## src/rtl/toggle_counter_n_if.sv

```systemverilog
// Control/status bundle for toggle_counter_n: mode controls and load data in, state and flags out.
interface toggle_counter_n_if #(
  parameter int WIDTH = 4
);
  logic             enable;
  logic [1:0]       mode;
  logic             load;
  logic [WIDTH-1:0] d;
  logic [WIDTH-1:0] t_mask;
  logic [WIDTH-1:0] q;
  logic             tc;
  logic             zero;

  modport master (
    output enable, mode, load, d, t_mask,
    input  q, tc, zero
  );

  modport slave (
    input  enable, mode, load, d, t_mask,
    output q, tc, zero
  );
endinterface

```

## src/rtl/toggle_counter_n.sv

```systemverilog
// WIDTH-bit bank of T-flops with hold, masked toggle, modulo-N up/down count,
// saturating parallel load and a registered terminal-count pulse.
module toggle_counter_n #(
  parameter int WIDTH     = 4,
  parameter int MODULUS   = 16,
  parameter int RESET_VAL = 0
) (
  input logic              clock,
  input logic              reset,
  toggle_counter_n_if.slave bus
);

  typedef enum logic [1:0] {
    MODE_HOLD   = 2'b00,
    MODE_TOGGLE = 2'b01,
    MODE_UP     = 2'b10,
    MODE_DOWN   = 2'b11
  } mode_e;

  generate
    if (WIDTH < 1 || WIDTH > 16) begin : g_bad_width
      $error("toggle_counter_n: WIDTH must be in 1..16");
    end
    if (MODULUS < 2 || MODULUS > (1 << WIDTH)) begin : g_bad_modulus
      $error("toggle_counter_n: MODULUS must be in 2..2**WIDTH");
    end
    if (RESET_VAL < 0 || RESET_VAL >= MODULUS) begin : g_bad_reset_val
      $error("toggle_counter_n: RESET_VAL must be below MODULUS");
    end
  endgenerate

  // Compare constants are one bit wider so MODULUS = 2**WIDTH is representable.
  localparam logic [WIDTH:0]   C_MOD     = (WIDTH+1)'(MODULUS);
  localparam logic [WIDTH:0]   C_TOP_EXT = (WIDTH+1)'(MODULUS - 1);
  localparam logic [WIDTH-1:0] C_TOP     = WIDTH'(MODULUS - 1);
  localparam logic [WIDTH-1:0] C_RST     = WIDTH'(RESET_VAL);
  localparam logic [WIDTH-1:0] C_ZERO    = {WIDTH{1'b0}};
  localparam logic [WIDTH-1:0] C_ONE     = WIDTH'(1'b1);

  logic [WIDTH-1:0] r_q;
  logic             r_tc;

  logic [WIDTH:0]   w_q_ext;
  logic [WIDTH:0]   w_d_ext;
  logic             w_q_is_top;
  logic             w_q_is_zero;
  logic             w_q_out_of_range;
  logic [WIDTH-1:0] w_q_next;
  logic             w_tc_next;

  assign w_q_ext          = {1'b0, r_q};
  assign w_d_ext          = {1'b0, bus.d};
  assign w_q_is_top       = (w_q_ext == C_TOP_EXT);
  assign w_q_is_zero      = (r_q == C_ZERO);
  assign w_q_out_of_range = (w_q_ext >= C_MOD);

  // Next-state decode: load beats enable/mode; out-of-range states re-enter at the count origin without tc.
  always_comb begin
    w_q_next  = r_q;
    w_tc_next = 1'b0;
    if (bus.load) begin
      if (w_d_ext < C_MOD) begin
        w_q_next = bus.d;
      end else begin
        w_q_next = C_TOP;
      end
    end else if (bus.enable) begin
      case (mode_e'(bus.mode))
        MODE_HOLD: begin
          w_q_next = r_q;
        end
        MODE_TOGGLE: begin
          w_q_next = r_q ^ bus.t_mask;
        end
        MODE_UP: begin
          if (w_q_is_top) begin
            w_q_next  = C_ZERO;
            w_tc_next = 1'b1;
          end else if (w_q_out_of_range) begin
            w_q_next = C_ZERO;
          end else begin
            w_q_next = r_q + C_ONE;
          end
        end
        MODE_DOWN: begin
          if (w_q_is_zero) begin
            w_q_next  = C_TOP;
            w_tc_next = 1'b1;
          end else if (w_q_out_of_range) begin
            w_q_next = C_TOP;
          end else begin
            w_q_next = r_q - C_ONE;
          end
        end
        default: begin
          w_q_next = r_q;
        end
      endcase
    end else begin
      w_q_next = r_q;
    end
  end

  // State and terminal-count registers with asynchronous active-low clear.
  always_ff @(posedge clock or negedge reset) begin
    if (!reset) begin
      r_q  <= C_RST;
      r_tc <= 1'b0;
    end else begin
      r_q  <= w_q_next;
      r_tc <= w_tc_next;
    end
  end

  assign bus.q    = r_q;
  assign bus.tc   = r_tc;
  assign bus.zero = w_q_is_zero;

endmodule

```

## src/flat_wrapper.sv

```systemverilog
// flat-port wrapper written by rule: the top's interface ports become plain ports
module toggle_counter_n_flat 
#(
  parameter int WIDTH     = 4,
  parameter int MODULUS   = 16,
  parameter int RESET_VAL = 0
)
  (clock, reset, bus_enable, bus_mode, bus_load, bus_d, bus_t_mask, bus_q, bus_tc, bus_zero);
  toggle_counter_n_if #(.WIDTH(WIDTH)) bus_i ();
  input logic clock;
  input logic reset;
  input wire logic [$bits(bus_i.enable)-1:0] bus_enable;
  input wire logic [$bits(bus_i.mode)-1:0] bus_mode;
  input wire logic [$bits(bus_i.load)-1:0] bus_load;
  input wire logic [$bits(bus_i.d)-1:0] bus_d;
  input wire logic [$bits(bus_i.t_mask)-1:0] bus_t_mask;
  output wire logic [$bits(bus_i.q)-1:0] bus_q;
  output wire logic [$bits(bus_i.tc)-1:0] bus_tc;
  output wire logic [$bits(bus_i.zero)-1:0] bus_zero;
  assign bus_i.enable = bus_enable;
  assign bus_i.mode = bus_mode;
  assign bus_i.load = bus_load;
  assign bus_i.d = bus_d;
  assign bus_i.t_mask = bus_t_mask;
  assign bus_q = bus_i.q;
  assign bus_tc = bus_i.tc;
  assign bus_zero = bus_i.zero;
  toggle_counter_n #(.WIDTH(WIDTH), .MODULUS(MODULUS), .RESET_VAL(RESET_VAL)) u_core (.clock(clock), .reset(reset), .bus(bus_i));
endmodule
```

## config.mk

```make
export PLATFORM = asap7
export DESIGN_NAME = toggle_counter_n_flat
export DESIGN_NICKNAME = d
export VERILOG_FILES = /design/src/rtl/toggle_counter_n_if.sv /design/src/rtl/toggle_counter_n.sv /design/src/flat_wrapper.sv
export SDC_FILE = /design/constraint.sdc
export NUM_CORES = 1
export LEC_CHECK = 0
export ABC_AREA = 1
export BUFFER_PORTS_ARGS = -buffer_cell BUFx2_ASAP7_75t_R
export CELL_PAD_IN_SITES_DETAIL_PLACEMENT = 0
export CELL_PAD_IN_SITES_GLOBAL_PLACEMENT = 1
export CORE_MARGIN = 2
export CORE_UTILIZATION = 41
export CORNER = BC
export DETAILED_ROUTE_END_ITERATION = 8
export GPL_ROUTABILITY_DRIVEN = 0
export PLACE_DENSITY = 0.94
export SLEW_MARGIN = 25
export SYNTH_ARGS = -nofsm -noshare
export SYNTH_HDL_FRONTEND = slang
export SYNTH_SLANG_ARGS = --single-unit
```

## constraint.sdc

```tcl
# times in ps, capacitances in fF
create_clock -name clock -period 260 [get_ports clock]
set_input_delay 52 -clock clock [delete_from_list [all_inputs] [get_ports clock]]
set_output_delay 52 -clock clock [all_outputs]
set_load 2 [all_outputs]
```

==> impl_results.html, run 1 <==
<table>
<tr><th>Metric</th><th>Value</th></tr>
<tr><th colspan="2">Layout</th></tr>
<tr><td>Fraction of final layout cells sized beyond drive strength 1</td><td>a little over half</td></tr>
<tr><td>N_diodes</td><td>0</td></tr>
<tr><td>Most frequent standard cell in the layout excluding fill and tap cells</td><td>BUFx2_ASAP7_75t_R</td></tr>
<tr><td>Final #Nets</td><td>around 110</td></tr>
<tr><td>Top library cells by usage in the layout, fill and taps aside</td><td>BUFx2_ASAP7_75t_R (23), NAND2x1_ASAP7_75t_R (9), OAI21x1_ASAP7_75t_R (7)</td></tr>
<tr><td>Post-route core utilization</td><td>just over 60%</td></tr>
<tr><td>Layout Area Growth over Synthesis</td><td>31.6%</td></tr>
<tr><th colspan="2">Critical path</th></tr>
<tr><td>Critical Setup Path Class</td><td>reg -&gt; out</td></tr>
<tr><td>Type of element capturing the critical path</td><td>output pin</td></tr>
<tr><td>Critical Path, Cell by Cell</td><td>NAND3x2, NOR2x1, BUFx2</td></tr>
<tr><td>Crit path launch type</td><td>flop</td></tr>
<tr><td>Data arrival time at the worst-slack endpoint</td><td>146 ps</td></tr>
<tr><td>Data required time of the worst path</td><td>~210 ps</td></tr>
<tr><td>Critical path peak fanout</td><td>5</td></tr>
<tr><td>Crit path launch</td><td>u_core.bus.q[0]</td></tr>
<tr><td>Length in cells of the worst reg-to-reg path</td><td>5</td></tr>
<tr><td>Capture instance of the worst register-to-register path</td><td>u_core.bus.q[1]</td></tr>
<tr><td>Reg-to-reg slack, setup</td><td>104 ps</td></tr>
<tr><td>Reg2Reg Launch Point</td><td>u_core.bus.q[1]</td></tr>
<tr><td>Crit path max-delay cell type</td><td>DFFASRHQNx1_ASAP7_75t_R</td></tr>
<tr><td>Largest stage delay on the critical path</td><td>63 ps</td></tr>
<tr><th colspan="2">Pwr</th></tr>
<tr><td>Static leakage power</td><td>roughly 0.0058 uW</td></tr>
<tr><td>Sequential share of power</td><td>between 20% and 30%</td></tr>
<tr><td>Combinational share of power</td><td>about half</td></tr>
<tr><td>Internal power</td><td>84.7 uW</td></tr>
<tr><td>Pwr/cell area</td><td>about 13000 mW/mm^2</td></tr>
<tr><td>Power spent charging and discharging nets</td><td>around 58 uW</td></tr>
<tr><td>Tot Pwr</td><td>143 uW</td></tr>
<tr><td>Clock share of power</td><td>22.7%</td></tr>
<tr><td>Switching share of power</td><td>between 40% and 50%</td></tr>
<tr><td>Peak ir drop on the vdd network</td><td>about 0.0036 V</td></tr>
<tr><th colspan="2">STA</th></tr>
<tr><td>Final-report setup violation count</td><td>0</td></tr>
<tr><td>Maximum achievable frequency</td><td>a little over 5000 MHz</td></tr>
<tr><td>Hold Violations, Final</td><td>0</td></tr>
<tr><td>Post-route clock period utilization</td><td>about three quarters</td></tr>
<tr><td>Actual slew at the worst max-slew pin</td><td>65.8 ps</td></tr>
<tr><td>Post-layout minimum cycle time</td><td>between 150 and 200 ps</td></tr>
<tr><td>Hold WS</td><td>between 20 and 25 ps</td></tr>
<tr><td>Max-slew violation count</td><td>0</td></tr>
<tr><td>Unrepaired setup endpoints after global routing</td><td>false</td></tr>
<tr><td>Tightest slew margin relative to the limit</td><td>about four fifths</td></tr>
<tr><td>Total negative slack for setup checks</td><td>0 ps</td></tr>
<tr><td>Max Clock Skew</td><td>1.26 ps</td></tr>
<tr><th colspan="2">Clocking</th></tr>
<tr><td>Total number of clock tree sinks</td><td>5</td></tr>
<tr><td>Number of gates given a new drive strength after cts</td><td>0</td></tr>
<tr><td>Maximum buffer depth of the clock tree</td><td>2</td></tr>
<tr><td>Clock latency at the later pin of the worst-skew pair</td><td>between 20 and 30 ps</td></tr>
<tr><td>Number of H-tree branching levels</td><td>1</td></tr>
<tr><td>CTS buffer count</td><td>3</td></tr>
<tr><td>Number of post-CTS setup repair buffers</td><td>0</td></tr>
<tr><td>Clock slew seen by the registers of the worst setup and hold paths</td><td>9 ps</td></tr>
<tr><td>Clk Tree Root Cell</td><td>BUFx2_ASAP7_75t_R</td></tr>
<tr><td>Cts hold-fix bufs</td><td>0</td></tr>
<tr><td>Clock tree from TritonCTS</td><td>done</td></tr>
<tr><th colspan="2">Global route</th></tr>
<tr><td>Number of global-route vias before repair</td><td>approximately 600</td></tr>
<tr><td>Maximum number of pins on one net before global-route repair</td><td>7</td></tr>
<tr><td>Overflow after GRT</td><td>0</td></tr>
<tr><td>First-pass GRT wire length</td><td>roughly 270 um</td></tr>
<tr><td>GRT Total Usage</td><td>3.03%</td></tr>
<tr><th colspan="2">Status</th></tr>
<tr><td>Result of the run</td><td>complete, no violations</td></tr>
<tr><th colspan="2">Floorplanning</th></tr>
<tr><td>Die extent in x</td><td>8.47 um</td></tr>
<tr><td>Starting density of the core</td><td>approximately 46%</td></tr>
<tr><td>I/O pin cnt</td><td>20</td></tr>
<tr><td>Y dimension of the die</td><td>between 8 and 9 um</td></tr>
<tr><td>Floorplan row count</td><td>15</td></tr>
<tr><td>DIE AREA</td><td>71.7 sq um</td></tr>
<tr><td>Placeable core area</td><td>roughly 18 sq um</td></tr>
<tr><th colspan="2">Yosys</th></tr>
<tr><td>Seq cells post-synth</td><td>5</td></tr>
<tr><td>Synthesis Warnings</td><td>1</td></tr>
<tr><td>Post-synthesis cell type count</td><td>24</td></tr>
<tr><td>Mapped cell area</td><td>8.18 sq um</td></tr>
<tr><td>Post-synth top area share</td><td>23.2%</td></tr>
<tr><td>Sequential-to-total area share from yosys stat</td><td>about 23%</td></tr>
<tr><td>Async set or reset register ratio after synthesis</td><td>between 90% and 100%</td></tr>
<tr><td>Post-Syn Area per Cell</td><td>about 0.13 sq um</td></tr>
<tr><td>Gate count of the mapped netlist</td><td>64</td></tr>
<tr><td>Post-synthesis cell type with the largest combined area</td><td>DFFASRHQNx1_ASAP7_75t_R</td></tr>
<tr><td>Largest cells by area after synthesis</td><td>DFFASRHQNx1_ASAP7_75t_R (23%), XOR2x2_ASAP7_75t_R (12%), OAI21x1_ASAP7_75t_R (10%), NAND2x1_ASAP7_75t_R (9.6%), NOR2x1_ASAP7_75t_R (4.3%)</td></tr>
<tr><td>Most used DFF post-synth</td><td>DFFASRHQNx1_ASAP7_75t_R</td></tr>
<tr><th colspan="2">Route</th></tr>
<tr><td>ANT nets after route</td><td>0</td></tr>
<tr><td>Count of vias placed by the detailed router</td><td>between 500 and 600</td></tr>
<tr><td>Number of design-rule violations left by the first detailed-router iteration</td><td>15</td></tr>
<tr><td>Avg Vias per Cell</td><td>approximately 5.0</td></tr>
<tr><td>DRC violations left</td><td>0</td></tr>
<tr><td>Drt pass-1 iters</td><td>3</td></tr>
<tr><td>Total length of routed wires</td><td>roughly 160 um</td></tr>
<tr><td>Per-cell routed wire length</td><td>between 1 and 1.5 um</td></tr>
<tr><th colspan="2">Min path</th></tr>
<tr><td>Hold/Removal Path Class</td><td>in -&gt; async</td></tr>
<tr><th colspan="2">Run</th></tr>
<tr><td>Maximum Capacitance Violations</td><td>0</td></tr>
<tr><th colspan="2">Place</th></tr>
<tr><td>Placed wire-length estimate</td><td>roughly 150 um</td></tr>
<tr><td>Input/output buffers</td><td>19</td></tr>
</table>
-- per-stage QoR --
step | std cells | setup slack [ps] | instance area, sq um
after global placement | 116 | 92.4 | 10.5
final | 120 | 62.3 | 10.8
after floorplan | 68 | 111 | 8.35
after detailed placement | 116 | 91.1 | 10.5
after global routing | 120 | 57.3 | 10.8
after CTS | 120 | 61.7 | 10.8
-- cells by family after synthesis --
family	share of synthesized area, %
AO/OA/AOI/OAI	25.1
XOR/XNOR	13.7
buffers and inverters	10.7
flip-flops	23.2
other	0.535
AND/OR/NAND/NOR	26.7
-- synth_stat cells, types with 2 or more instances --
cell type                instances
OAI21x1_ASAP7_75t_R              7
NOR2x2_ASAP7_75t_R               2
INVx1_ASAP7_75t_R                5
XOR2x2_ASAP7_75t_R               6
OA21x2_ASAP7_75t_R               3
NAND2x1_ASAP7_75t_R              9
NAND2x2_ASAP7_75t_R              2
INVx2_ASAP7_75t_R                3
AO21x1_ASAP7_75t_R               2
OAI22x1_ASAP7_75t_R              2
INVx3_ASAP7_75t_R                3
NOR2x1_ASAP7_75t_R               4
DFFASRHQNx1_ASAP7_75t_R          5
-- worst max path at each step --
| stage | cells past startpoint | endpoint |
|---|---|---|
| 3_3_place_gp | 3 | bus_zero |
| 2_1_floorplan | 6 | u_core.bus.q[1] |
| 5_1_grt | 3 | bus_zero |
| 3_5_place_dp | 3 | bus_zero |
| 6_report | 3 | bus_zero |
| 4_1_cts | 3 | bus_zero |
-- cell type report --
class | count | area, sq um
clock buffer | 4 | 0.292
tie | 5 | 0.219
inverter | 12 | 0.729
sequential | 5 | 1.90
tap | 30 | 0.875
timing repair buffer | 19 | 1.39
fill | 104 | 6.95
multi-input combinational | 45 | 5.37
-- sequential cells by signal, indices dropped and copies added, names as in the netlist --
signal,count
u_core.bus.q,4
u_core.bus.tc,1
-- layer usage --
layer | share of wire (%) | track usage (%) | up-vias | wire [um]
M7 | 0 | 0 | - | 0
M6 | 0 | 0 | 0 | 0
M5 | 6.7 | 1.38 | 0 | 11
M4 | 12 | 2.42 | 11 | 19
M3 | 42 | 5.35 | 35 | 69
M2 | 39 | 5.88 | 306 | 63
M1 | - | - | 247 | -
-- power groups by stage --
stage	registers (uW)	logic, uW	clock network (uW)
global route	39.3	74.5	34.1
global placement	38.9	71.8	0
finish	38.7	71.6	32.4
CTS	38.8	72.2	32.6
detailed placement	39.2	71.9	0
floorplan	36.8	60.3	0
-- critical path, delay by kind of cell (launching register included) --
family,cells,cell delay [ps]
buffers and inverters,1,17
and+or+nand+nor,2,38
DFF,1,63
Note: power is estimated with default switching activity, not from simulation.
==> inputs of run 2 (changes only) <==
--- a/config.mk
+++ b/config.mk
@@ -5,16 +5,16 @@
 export SDC_FILE = /design/constraint.sdc
 export NUM_CORES = 1
 export LEC_CHECK = 0
-export ABC_AREA = 1
+export ABC_AREA = 0
 export BUFFER_PORTS_ARGS = -buffer_cell BUFx2_ASAP7_75t_R
 export CELL_PAD_IN_SITES_DETAIL_PLACEMENT = 0
 export CELL_PAD_IN_SITES_GLOBAL_PLACEMENT = 1
 export CORE_MARGIN = 2
-export CORE_UTILIZATION = 41
+export CORE_UTILIZATION = 37
 export CORNER = BC
 export DETAILED_ROUTE_END_ITERATION = 8
 export GPL_ROUTABILITY_DRIVEN = 0
-export PLACE_DENSITY = 0.94
+export PLACE_DENSITY = 0.89
 export SLEW_MARGIN = 25
 export SYNTH_ARGS = -nofsm -noshare
 export SYNTH_HDL_FRONTEND = slang
==> constraint.sdc (replaced) <==
# times in ps, capacitances in fF
create_clock -name clock -period 200 [get_ports clock]
set_input_delay 40 -clock clock [delete_from_list [all_inputs] [get_ports clock]]
set_output_delay 40 -clock clock [all_outputs]
set_load 2 [all_outputs]
==> impl_results.html, run 2 <==
<table>
<tr><th>Metric</th><th>Value</th></tr>
<tr><th colspan="2">Status</th></tr>
<tr><td>Result of the run</td><td>complete, no violations</td></tr>
<tr><th colspan="2">Critical path</th></tr>
<tr><td>Largest stage delay on the critical path</td><td>66 ps</td></tr>
<tr><td>Crit path launch type</td><td>flop</td></tr>
<tr><td>Type of element capturing the critical path</td><td>output pin</td></tr>
<tr><td>Crit path max-delay cell type</td><td>DFFASRHQNx1_ASAP7_75t_R</td></tr>
<tr><td>Data arrival time at the worst-slack endpoint</td><td>153 ps</td></tr>
<tr><td>Critical Path, Cell by Cell</td><td>AND3x2, AND2x4, BUFx2</td></tr>
<tr><td>Critical path peak fanout</td><td>9</td></tr>
<tr><td>Critical Setup Path Class</td><td>reg -&gt; out</td></tr>
<tr><td>Data required time of the worst path</td><td>approximately 160 ps</td></tr>
<tr><td>Length in cells of the worst reg-to-reg path</td><td>4</td></tr>
<tr><th colspan="2">Route</th></tr>
<tr><td>DRC violations left</td><td>0</td></tr>
<tr><td>Number of design-rule violations left by the first detailed-router iteration</td><td>21</td></tr>
<tr><td>Total length of routed wires</td><td>between 150 and 200 um</td></tr>
<tr><td>Drt pass-1 iters</td><td>2</td></tr>
<tr><td>Avg Vias per Cell</td><td>5.65</td></tr>
<tr><td>ANT nets after route</td><td>0</td></tr>
<tr><td>Count of vias placed by the detailed router</td><td>approximately 670</td></tr>
<tr><td>Per-cell routed wire length</td><td>approximately 1.5 um</td></tr>
<tr><th colspan="2">Clocking</th></tr>
<tr><td>Clk Tree Root Cell</td><td>BUFx2_ASAP7_75t_R</td></tr>
<tr><td>Clock tree from TritonCTS</td><td>done</td></tr>
<tr><td>Cts hold-fix bufs</td><td>0</td></tr>
<tr><td>Total number of clock tree sinks</td><td>5</td></tr>
<tr><td>Number of post-CTS setup repair buffers</td><td>0</td></tr>
<tr><td>Clock slew seen by the registers of the worst setup and hold paths</td><td>9 ps</td></tr>
<tr><td>Clock latency at the later pin of the worst-skew pair</td><td>between 20 and 30 ps</td></tr>
<tr><td>CTS buffer count</td><td>3</td></tr>
<tr><td>Number of gates given a new drive strength after cts</td><td>0</td></tr>
<tr><td>Number of H-tree branching levels</td><td>1</td></tr>
<tr><td>Maximum buffer depth of the clock tree</td><td>2</td></tr>
<tr><th colspan="2">STA</th></tr>
<tr><td>Total negative slack for setup checks</td><td>0 ps</td></tr>
<tr><td>Max-slew violation count</td><td>0</td></tr>
<tr><td>Post-layout minimum cycle time</td><td>between 150 and 200 ps</td></tr>
<tr><td>Tightest slew margin relative to the limit</td><td>approximately four fifths</td></tr>
<tr><td>Post-route clock period utilization</td><td>between 90% and 100%</td></tr>
<tr><td>Unrepaired setup endpoints after global routing</td><td>false</td></tr>
<tr><td>Maximum achievable frequency</td><td>5190 MHz</td></tr>
<tr><td>Hold WS</td><td>a little under 8 ps</td></tr>
<tr><td>Max Clock Skew</td><td>roughly 1.1 ps</td></tr>
<tr><td>Hold Violations, Final</td><td>0</td></tr>
<tr><td>Final-report setup violation count</td><td>0</td></tr>
<tr><td>Actual slew at the worst max-slew pin</td><td>around 68 ps</td></tr>
<tr><th colspan="2">Layout</th></tr>
<tr><td>Top library cells by usage in the layout, fill and taps aside</td><td>BUFx2_ASAP7_75t_R (23), INVx1_ASAP7_75t_R (11), OR3x1_ASAP7_75t_R (6), OA21x2_ASAP7_75t_R (6)</td></tr>
<tr><td>Final #Nets</td><td>between 100 and 150</td></tr>
<tr><td>Flip-flop count of the largest register after layout</td><td>4</td></tr>
<tr><td>N_diodes</td><td>0</td></tr>
<tr><td>Layout Area Growth over Synthesis</td><td>27.3%</td></tr>
<tr><td># fillers</td><td>between 100 and 150</td></tr>
<tr><td>Final design area excluding fillers</td><td>10.0 sq um</td></tr>
<tr><td>Fraction of final layout cells sized beyond drive strength 1</td><td>a little over 50%</td></tr>
<tr><td>Most frequent standard cell in the layout excluding fill and tap cells</td><td>BUFx2_ASAP7_75t_R</td></tr>
<tr><th colspan="2">Pwr</th></tr>
<tr><td>Peak ir drop on the vdd network</td><td>approximately 0.0043 V</td></tr>
<tr><td>Pwr/cell area</td><td>~17000 mW/mm^2</td></tr>
<tr><td>Static leakage power</td><td>approximately 0.0055 uW</td></tr>
<tr><th colspan="2">Global route</th></tr>
<tr><td>Maximum number of pins on one net before global-route repair</td><td>11</td></tr>
<tr><td>GRT Total Usage</td><td>between 3 and 4%</td></tr>
<tr><td>Overflow after GRT</td><td>0</td></tr>
<tr><td>First-pass GRT wire length</td><td>between 200 and 300 um</td></tr>
<tr><td>Number of global-route vias before repair</td><td>a little over 600</td></tr>
<tr><th colspan="2">Yosys</th></tr>
<tr><td>Post-Syn Area per Cell</td><td>0.121 sq um</td></tr>
<tr><td>Post-synthesis cell type with the largest combined area</td><td>DFFASRHQNx1_ASAP7_75t_R</td></tr>
<tr><td>Sequential-to-total area share from yosys stat</td><td>roughly 24%</td></tr>
<tr><td>Library cell with the highest instance count after synthesis</td><td>INVx1_ASAP7_75t_R</td></tr>
<tr><td>Most used DFF post-synth</td><td>DFFASRHQNx1_ASAP7_75t_R</td></tr>
<tr><td>Mapped cell area</td><td>about 8 sq um</td></tr>
<tr><td>Seq cells post-synth</td><td>5</td></tr>
<tr><td>Post-synth top area share</td><td>about a quarter</td></tr>
<tr><td>Synthesis Warnings</td><td>1</td></tr>
<tr><td>Commonest cells post-synth</td><td>INVx1_ASAP7_75t_R (11), OA21x2_ASAP7_75t_R (6), OR3x1_ASAP7_75t_R (6)</td></tr>
<tr><td>Gate count of the mapped netlist</td><td>65</td></tr>
<tr><td>Largest cells by area after synthesis</td><td>DFFASRHQNx1_ASAP7_75t_R (24%), XNOR2x2_ASAP7_75t_R (10%), OA21x2_ASAP7_75t_R (7.8%), OR3x1_ASAP7_75t_R (6.7%), INVx1_ASAP7_75t_R (6.1%)</td></tr>
<tr><td>Async set or reset register ratio after synthesis</td><td>100%</td></tr>
<tr><td>Post-synthesis cell type count</td><td>22</td></tr>
<tr><th colspan="2">Place</th></tr>
<tr><td>Area post-placement</td><td>between 9 and 10 sq um</td></tr>
<tr><td>Input/output buffers</td><td>19</td></tr>
<tr><td>Placed wire-length estimate</td><td>150 um</td></tr>
<tr><th colspan="2">Floorplanning</th></tr>
<tr><td>Starting density of the core</td><td>about two fifths</td></tr>
<tr><td>Die extent in x</td><td>about 8.6 um</td></tr>
<tr><td>DIE AREA</td><td>74.1 sq um</td></tr>
<tr><td>I/O pin cnt</td><td>20</td></tr>
<tr><td>Placeable core area</td><td>19.6 sq um</td></tr>
<tr><td>Y dimension of the die</td><td>between 8 and 9 um</td></tr>
<tr><td>Floorplan row count</td><td>16</td></tr>
<tr><th colspan="2">Run</th></tr>
<tr><td>Maximum Capacitance Violations</td><td>0</td></tr>
<tr><th colspan="2">Min path</th></tr>
<tr><td>Hold/Removal Path Class</td><td>in -&gt; async</td></tr>
</table>
==> run 2: cell types whose count changed in the layout (fill, tap and decap cells not counted), moves of 5 or more <==
cell and delta:
INVx1_ASAP7_75t_R +6, OAI21x1_ASAP7_75t_R -5, OR3x1_ASAP7_75t_R +6, NAND2x1_ASAP7_75t_R -8, XOR2x2_ASAP7_75t_R -6
==> run 2: final cells by class <==
cell class              count  area, sq um  share of cell area (%)
clock buffers               4        0.292                    2.92
repair buffers             19         1.39                    13.8
multi-input cells          43         4.80                    48.0
well taps                  32        0.933                    9.33
flip-flops and latches      5         1.90                    19.0
tie cells                   5        0.219                    2.19
inverters                  11        0.481                    4.81
==> run 2: cell families after synthesis <==
kind of cell	count (synthesis)	synth area share, %
flip-flops	5	24.1
XOR/XNOR	7	14.7
AND/OR/NAND/NOR	20	24.9
AO/OA/AOI/OAI	16	21.5
other	1	0.557
buffers and inverters	16	14.3
==> run 2: per-stage QoR <==
| step | std cells | utilization (%) | worst slack [ps] | power (uW) |
|---|---|---|---|---|
| CTS | 119 | 51.0 | 6.83 | 168 |
| global route | 119 | 51.0 | 3.85 | 174 |
| detailed placement | 115 | 49.6 | 37.2 | 125 |
| global placement | 115 | 49.6 | 37.9 | 125 |
| finish | 119 | 51.0 | 7.50 | 167 |
| floorplan | 69 | - | 52.3 | 116 |
==> run 2: per-layer routing <==
metal	routed length, um	track usage (%)
M2	68	6.85
M3	77	4.84
M4	23	1.94
M5	11	1.42
M6	0	0
M7	0	0
==> run 2: report_power, final <==
group | internal, uW | switching, uW | total [uW]
sequential | 36.2 | 12.3 | 48.6
clock | 26.2 | 15.8 | 42.0
combinational | 45.7 | 30.3 | 76.0
total | 108 | 58.5 | 167
==> run 2: final timing paths <==
kind,startpoint,to,slack [ps]
max,u_core.bus.q[0],bus_zero,7
min,reset,u_core.bus.q[3],8
max reg2reg,u_core.bus.q[0],u_core.bus.tc,35
min reg2reg,u_core.bus.q[1],u_core.bus.q[1],78
max in group asynchronous,reset,u_core.bus.q[1],181
min in group clock,bus_enable,u_core.bus.tc,28
==> run 2: worst max-delay path: cells and delay by family (launching register included) <==
kind | cells | cell delay [ps]
flip-flops | 1 | 66
buffers and inverters | 1 | 14
AND/OR/NAND/NOR | 2 | 44
==> inputs of run 3 (changes only) <==
--- a/config.mk
+++ b/config.mk
@@ -9,7 +9,7 @@
 export BUFFER_PORTS_ARGS = -buffer_cell BUFx2_ASAP7_75t_R
 export CELL_PAD_IN_SITES_DETAIL_PLACEMENT = 0
 export CELL_PAD_IN_SITES_GLOBAL_PLACEMENT = 1
-export CORE_MARGIN = 2
+export CORE_MARGIN = 1
 export CORE_UTILIZATION = 37
 export CORNER = BC
 export DETAILED_ROUTE_END_ITERATION = 8
==> impl_results.html, run 3 (same netlist as run 2, synthesis figures left out) <==
<table>
<tr><th>Metric</th><th>Value</th></tr>
<tr><th colspan="2">Status</th></tr>
<tr><td>Result of the run</td><td>complete, no violations</td></tr>
<tr><th colspan="2">Clocking</th></tr>
<tr><td>Total number of clock tree sinks</td><td>5</td></tr>
<tr><td>Clock tree from TritonCTS</td><td>done</td></tr>
<tr><td>Clock slew seen by the registers of the worst setup and hold paths</td><td>between 9 and 10 ps</td></tr>
<tr><td>Number of post-CTS setup repair buffers</td><td>0</td></tr>
<tr><td>Number of H-tree branching levels</td><td>1</td></tr>
<tr><td>Clk Tree Root Cell</td><td>BUFx2_ASAP7_75t_R</td></tr>
<tr><td>CTS buffer count</td><td>3</td></tr>
<tr><td>Maximum buffer depth of the clock tree</td><td>2</td></tr>
<tr><td>Number of gates given a new drive strength after cts</td><td>0</td></tr>
<tr><td>Clock latency at the later pin of the worst-skew pair</td><td>roughly 26 ps</td></tr>
<tr><td>Cts hold-fix bufs</td><td>0</td></tr>
<tr><th colspan="2">Pwr</th></tr>
<tr><td>Peak ir drop on the vdd network</td><td>between 0.006 and 0.007 V</td></tr>
<tr><td>Pwr/cell area</td><td>16700 mW/mm^2</td></tr>
<tr><td>Static leakage power</td><td>approximately 0.0055 uW</td></tr>
<tr><th colspan="2">Run</th></tr>
<tr><td>Maximum Capacitance Violations</td><td>0</td></tr>
<tr><th colspan="2">Floorplanning</th></tr>
<tr><td>Y dimension of the die</td><td>6.61 um</td></tr>
<tr><td>I/O pin cnt</td><td>20</td></tr>
<tr><td>Die extent in x</td><td>about 6.6 um</td></tr>
<tr><td>DIE AREA</td><td>43.7 sq um</td></tr>
<tr><td>Floorplan row count</td><td>16</td></tr>
<tr><td>Starting density of the core</td><td>around two fifths</td></tr>
<tr><td>Placeable core area</td><td>about 20 sq um</td></tr>
<tr><th colspan="2">Route</th></tr>
<tr><td>Routed length on M2</td><td>roughly 60 um</td></tr>
<tr><td>Detail Route M3 WL</td><td>~79 um</td></tr>
<tr><td>Per-cell routed wire length</td><td>1.40 um</td></tr>
<tr><td>Avg Vias per Cell</td><td>5.55</td></tr>
<tr><td>M4 WL</td><td>approximately 18 um</td></tr>
<tr><td>Count of vias placed by the detailed router</td><td>660</td></tr>
<tr><td>Drt pass-1 iters</td><td>4</td></tr>
<tr><td>Total length of routed wires</td><td>167 um</td></tr>
<tr><td>ANT nets after route</td><td>0</td></tr>
<tr><td>Highest routing layer actually used</td><td>M5</td></tr>
<tr><td>Number of design-rule violations left by the first detailed-router iteration</td><td>9</td></tr>
<tr><td>DRC violations left</td><td>0</td></tr>
<tr><th colspan="2">Layout</th></tr>
<tr><td>Layout Area Growth over Synthesis</td><td>27.3%</td></tr>
<tr><td>Most frequent standard cell in the layout excluding fill and tap cells</td><td>BUFx2_ASAP7_75t_R</td></tr>
<tr><td>N_diodes</td><td>0</td></tr>
<tr><td>Top library cells by usage in the layout, fill and taps aside</td><td>BUFx2_ASAP7_75t_R (23), INVx1_ASAP7_75t_R (11), OR3x1_ASAP7_75t_R (6), OA21x2_ASAP7_75t_R (6)</td></tr>
<tr><td>Fraction of final layout cells sized beyond drive strength 1</td><td>51.7%</td></tr>
<tr><td>Flip-flop count of the largest register after layout</td><td>4</td></tr>
<tr><td>Final #Nets</td><td>102</td></tr>
<tr><th colspan="2">Critical path</th></tr>
<tr><td>Reg2Reg Launch Point</td><td>u_core.bus.q[0]</td></tr>
<tr><td>Capture instance of the worst register-to-register path</td><td>u_core.bus.q[3]</td></tr>
<tr><td>Length in cells of the worst reg-to-reg path</td><td>4</td></tr>
<tr><td>Data required time of the worst path</td><td>about 160 ps</td></tr>
<tr><td>Critical Setup Path Class</td><td>reg -&gt; out</td></tr>
<tr><td>Critical path peak fanout</td><td>9</td></tr>
<tr><td>Data arrival time at the worst-slack endpoint</td><td>about 150 ps</td></tr>
<tr><td>Reg-to-reg slack, setup</td><td>34 ps</td></tr>
<tr><td>Type of element capturing the critical path</td><td>output pin</td></tr>
<tr><td>Crit path launch type</td><td>flop</td></tr>
<tr><th colspan="2">STA</th></tr>
<tr><td>Max-slew violation count</td><td>0</td></tr>
<tr><td>Unrepaired setup endpoints after global routing</td><td>false</td></tr>
<tr><td>Post-layout minimum cycle time</td><td>about 190 ps</td></tr>
<tr><td>Final-report setup violation count</td><td>0</td></tr>
<tr><td>Maximum achievable frequency</td><td>roughly 5200 MHz</td></tr>
<tr><td>Hold Violations, Final</td><td>0</td></tr>
<tr><td>Tightest slew margin relative to the limit</td><td>78.8%</td></tr>
<tr><td>Hold WS</td><td>between 7 and 8 ps</td></tr>
<tr><td>Max Clock Skew</td><td>1.15 ps</td></tr>
<tr><td>Total negative slack for setup checks</td><td>0 ps</td></tr>
<tr><td>Actual slew at the worst max-slew pin</td><td>67.9 ps</td></tr>
<tr><td>Post-route clock period utilization</td><td>96.9%</td></tr>
<tr><th colspan="2">Place</th></tr>
<tr><td>Placed wire-length estimate</td><td>approximately 130 um</td></tr>
<tr><td>Input/output buffers</td><td>19</td></tr>
<tr><th colspan="2">Global route</th></tr>
<tr><td>Maximum number of pins on one net before global-route repair</td><td>11</td></tr>
<tr><td>Number of global-route vias before repair</td><td>around 650</td></tr>
<tr><td>First-pass GRT wire length</td><td>roughly 270 um</td></tr>
<tr><td>GRT Total Usage</td><td>under 10%</td></tr>
<tr><td>Overflow after GRT</td><td>0</td></tr>
<tr><th colspan="2">Min path</th></tr>
<tr><td>Hold/Removal Path Class</td><td>in -&gt; async</td></tr>
</table>
[run 3: cell counts in the layout (fill, tap and decap cells not counted)]
No cell type changed its count.
[run 3: area by class of cell]
class,instances,area [sq um]
sequential,5,1.90
inverter,11,0.481
tap,32,0.933
timing repair buffer,19,1.39
clock buffer,4,0.292
multi-input combinational,43,4.80
fill,121,9.59
tie,5,0.219
[run 3: worst max path at each step]
stage / startpoint / to / slack [ps] / cells after the start
CTS: u_core.bus.q[0] / bus_zero / 8 / 3
global placement: u_core.bus.q[0] / bus_zero / 39 / 3
finish: u_core.bus.q[0] / bus_zero / 6 / 3
floorplan: u_core.bus.q[0] / u_core.bus.tc / 52 / 5
global route: u_core.bus.q[0] / bus_zero / 4 / 3
detailed placement: u_core.bus.q[0] / bus_zero / 37 / 3
[run 3: worst max-delay path, cell delays in order, from the launching register on]
cell	delay [ps]
DFFASRHQNx1_ASAP7_75t_R	67
AND3x2_ASAP7_75t_R	29
AND2x4_ASAP7_75t_R	15
BUFx2_ASAP7_75t_R	14
[run 3: metal layers]
metal	vias up	global-route usage, %
M1	255	-
M2	351	10.6
M3	43	9.13
M4	11	2.84
M5	0	2.21
M6	0	0
M7	-	0
[run 3: power breakdown]
part | total (uW) | internal [uW] | switching [uW]
sequential | 48.6 | 36.2 | 12.4
combinational | 76.1 | 45.7 | 30.4
clock | 42.6 | 26.2 | 16.4
total | 167 | 108 | 59.2
[run 3: stage by stage]
stage	total power, uW	instance area, sq um	utilization, %	worst slack, ps	std cells
after global routing	173	10.0	51.0	3.74	119
final	167	10.0	51.0	6.13	119
after global placement	124	9.71	49.6	38.5	115
after detailed placement	125	9.71	49.6	37.4	115
after floorplan	116	8.03	-	52.3	69
after CTS	168	10.0	51.0	7.86	119
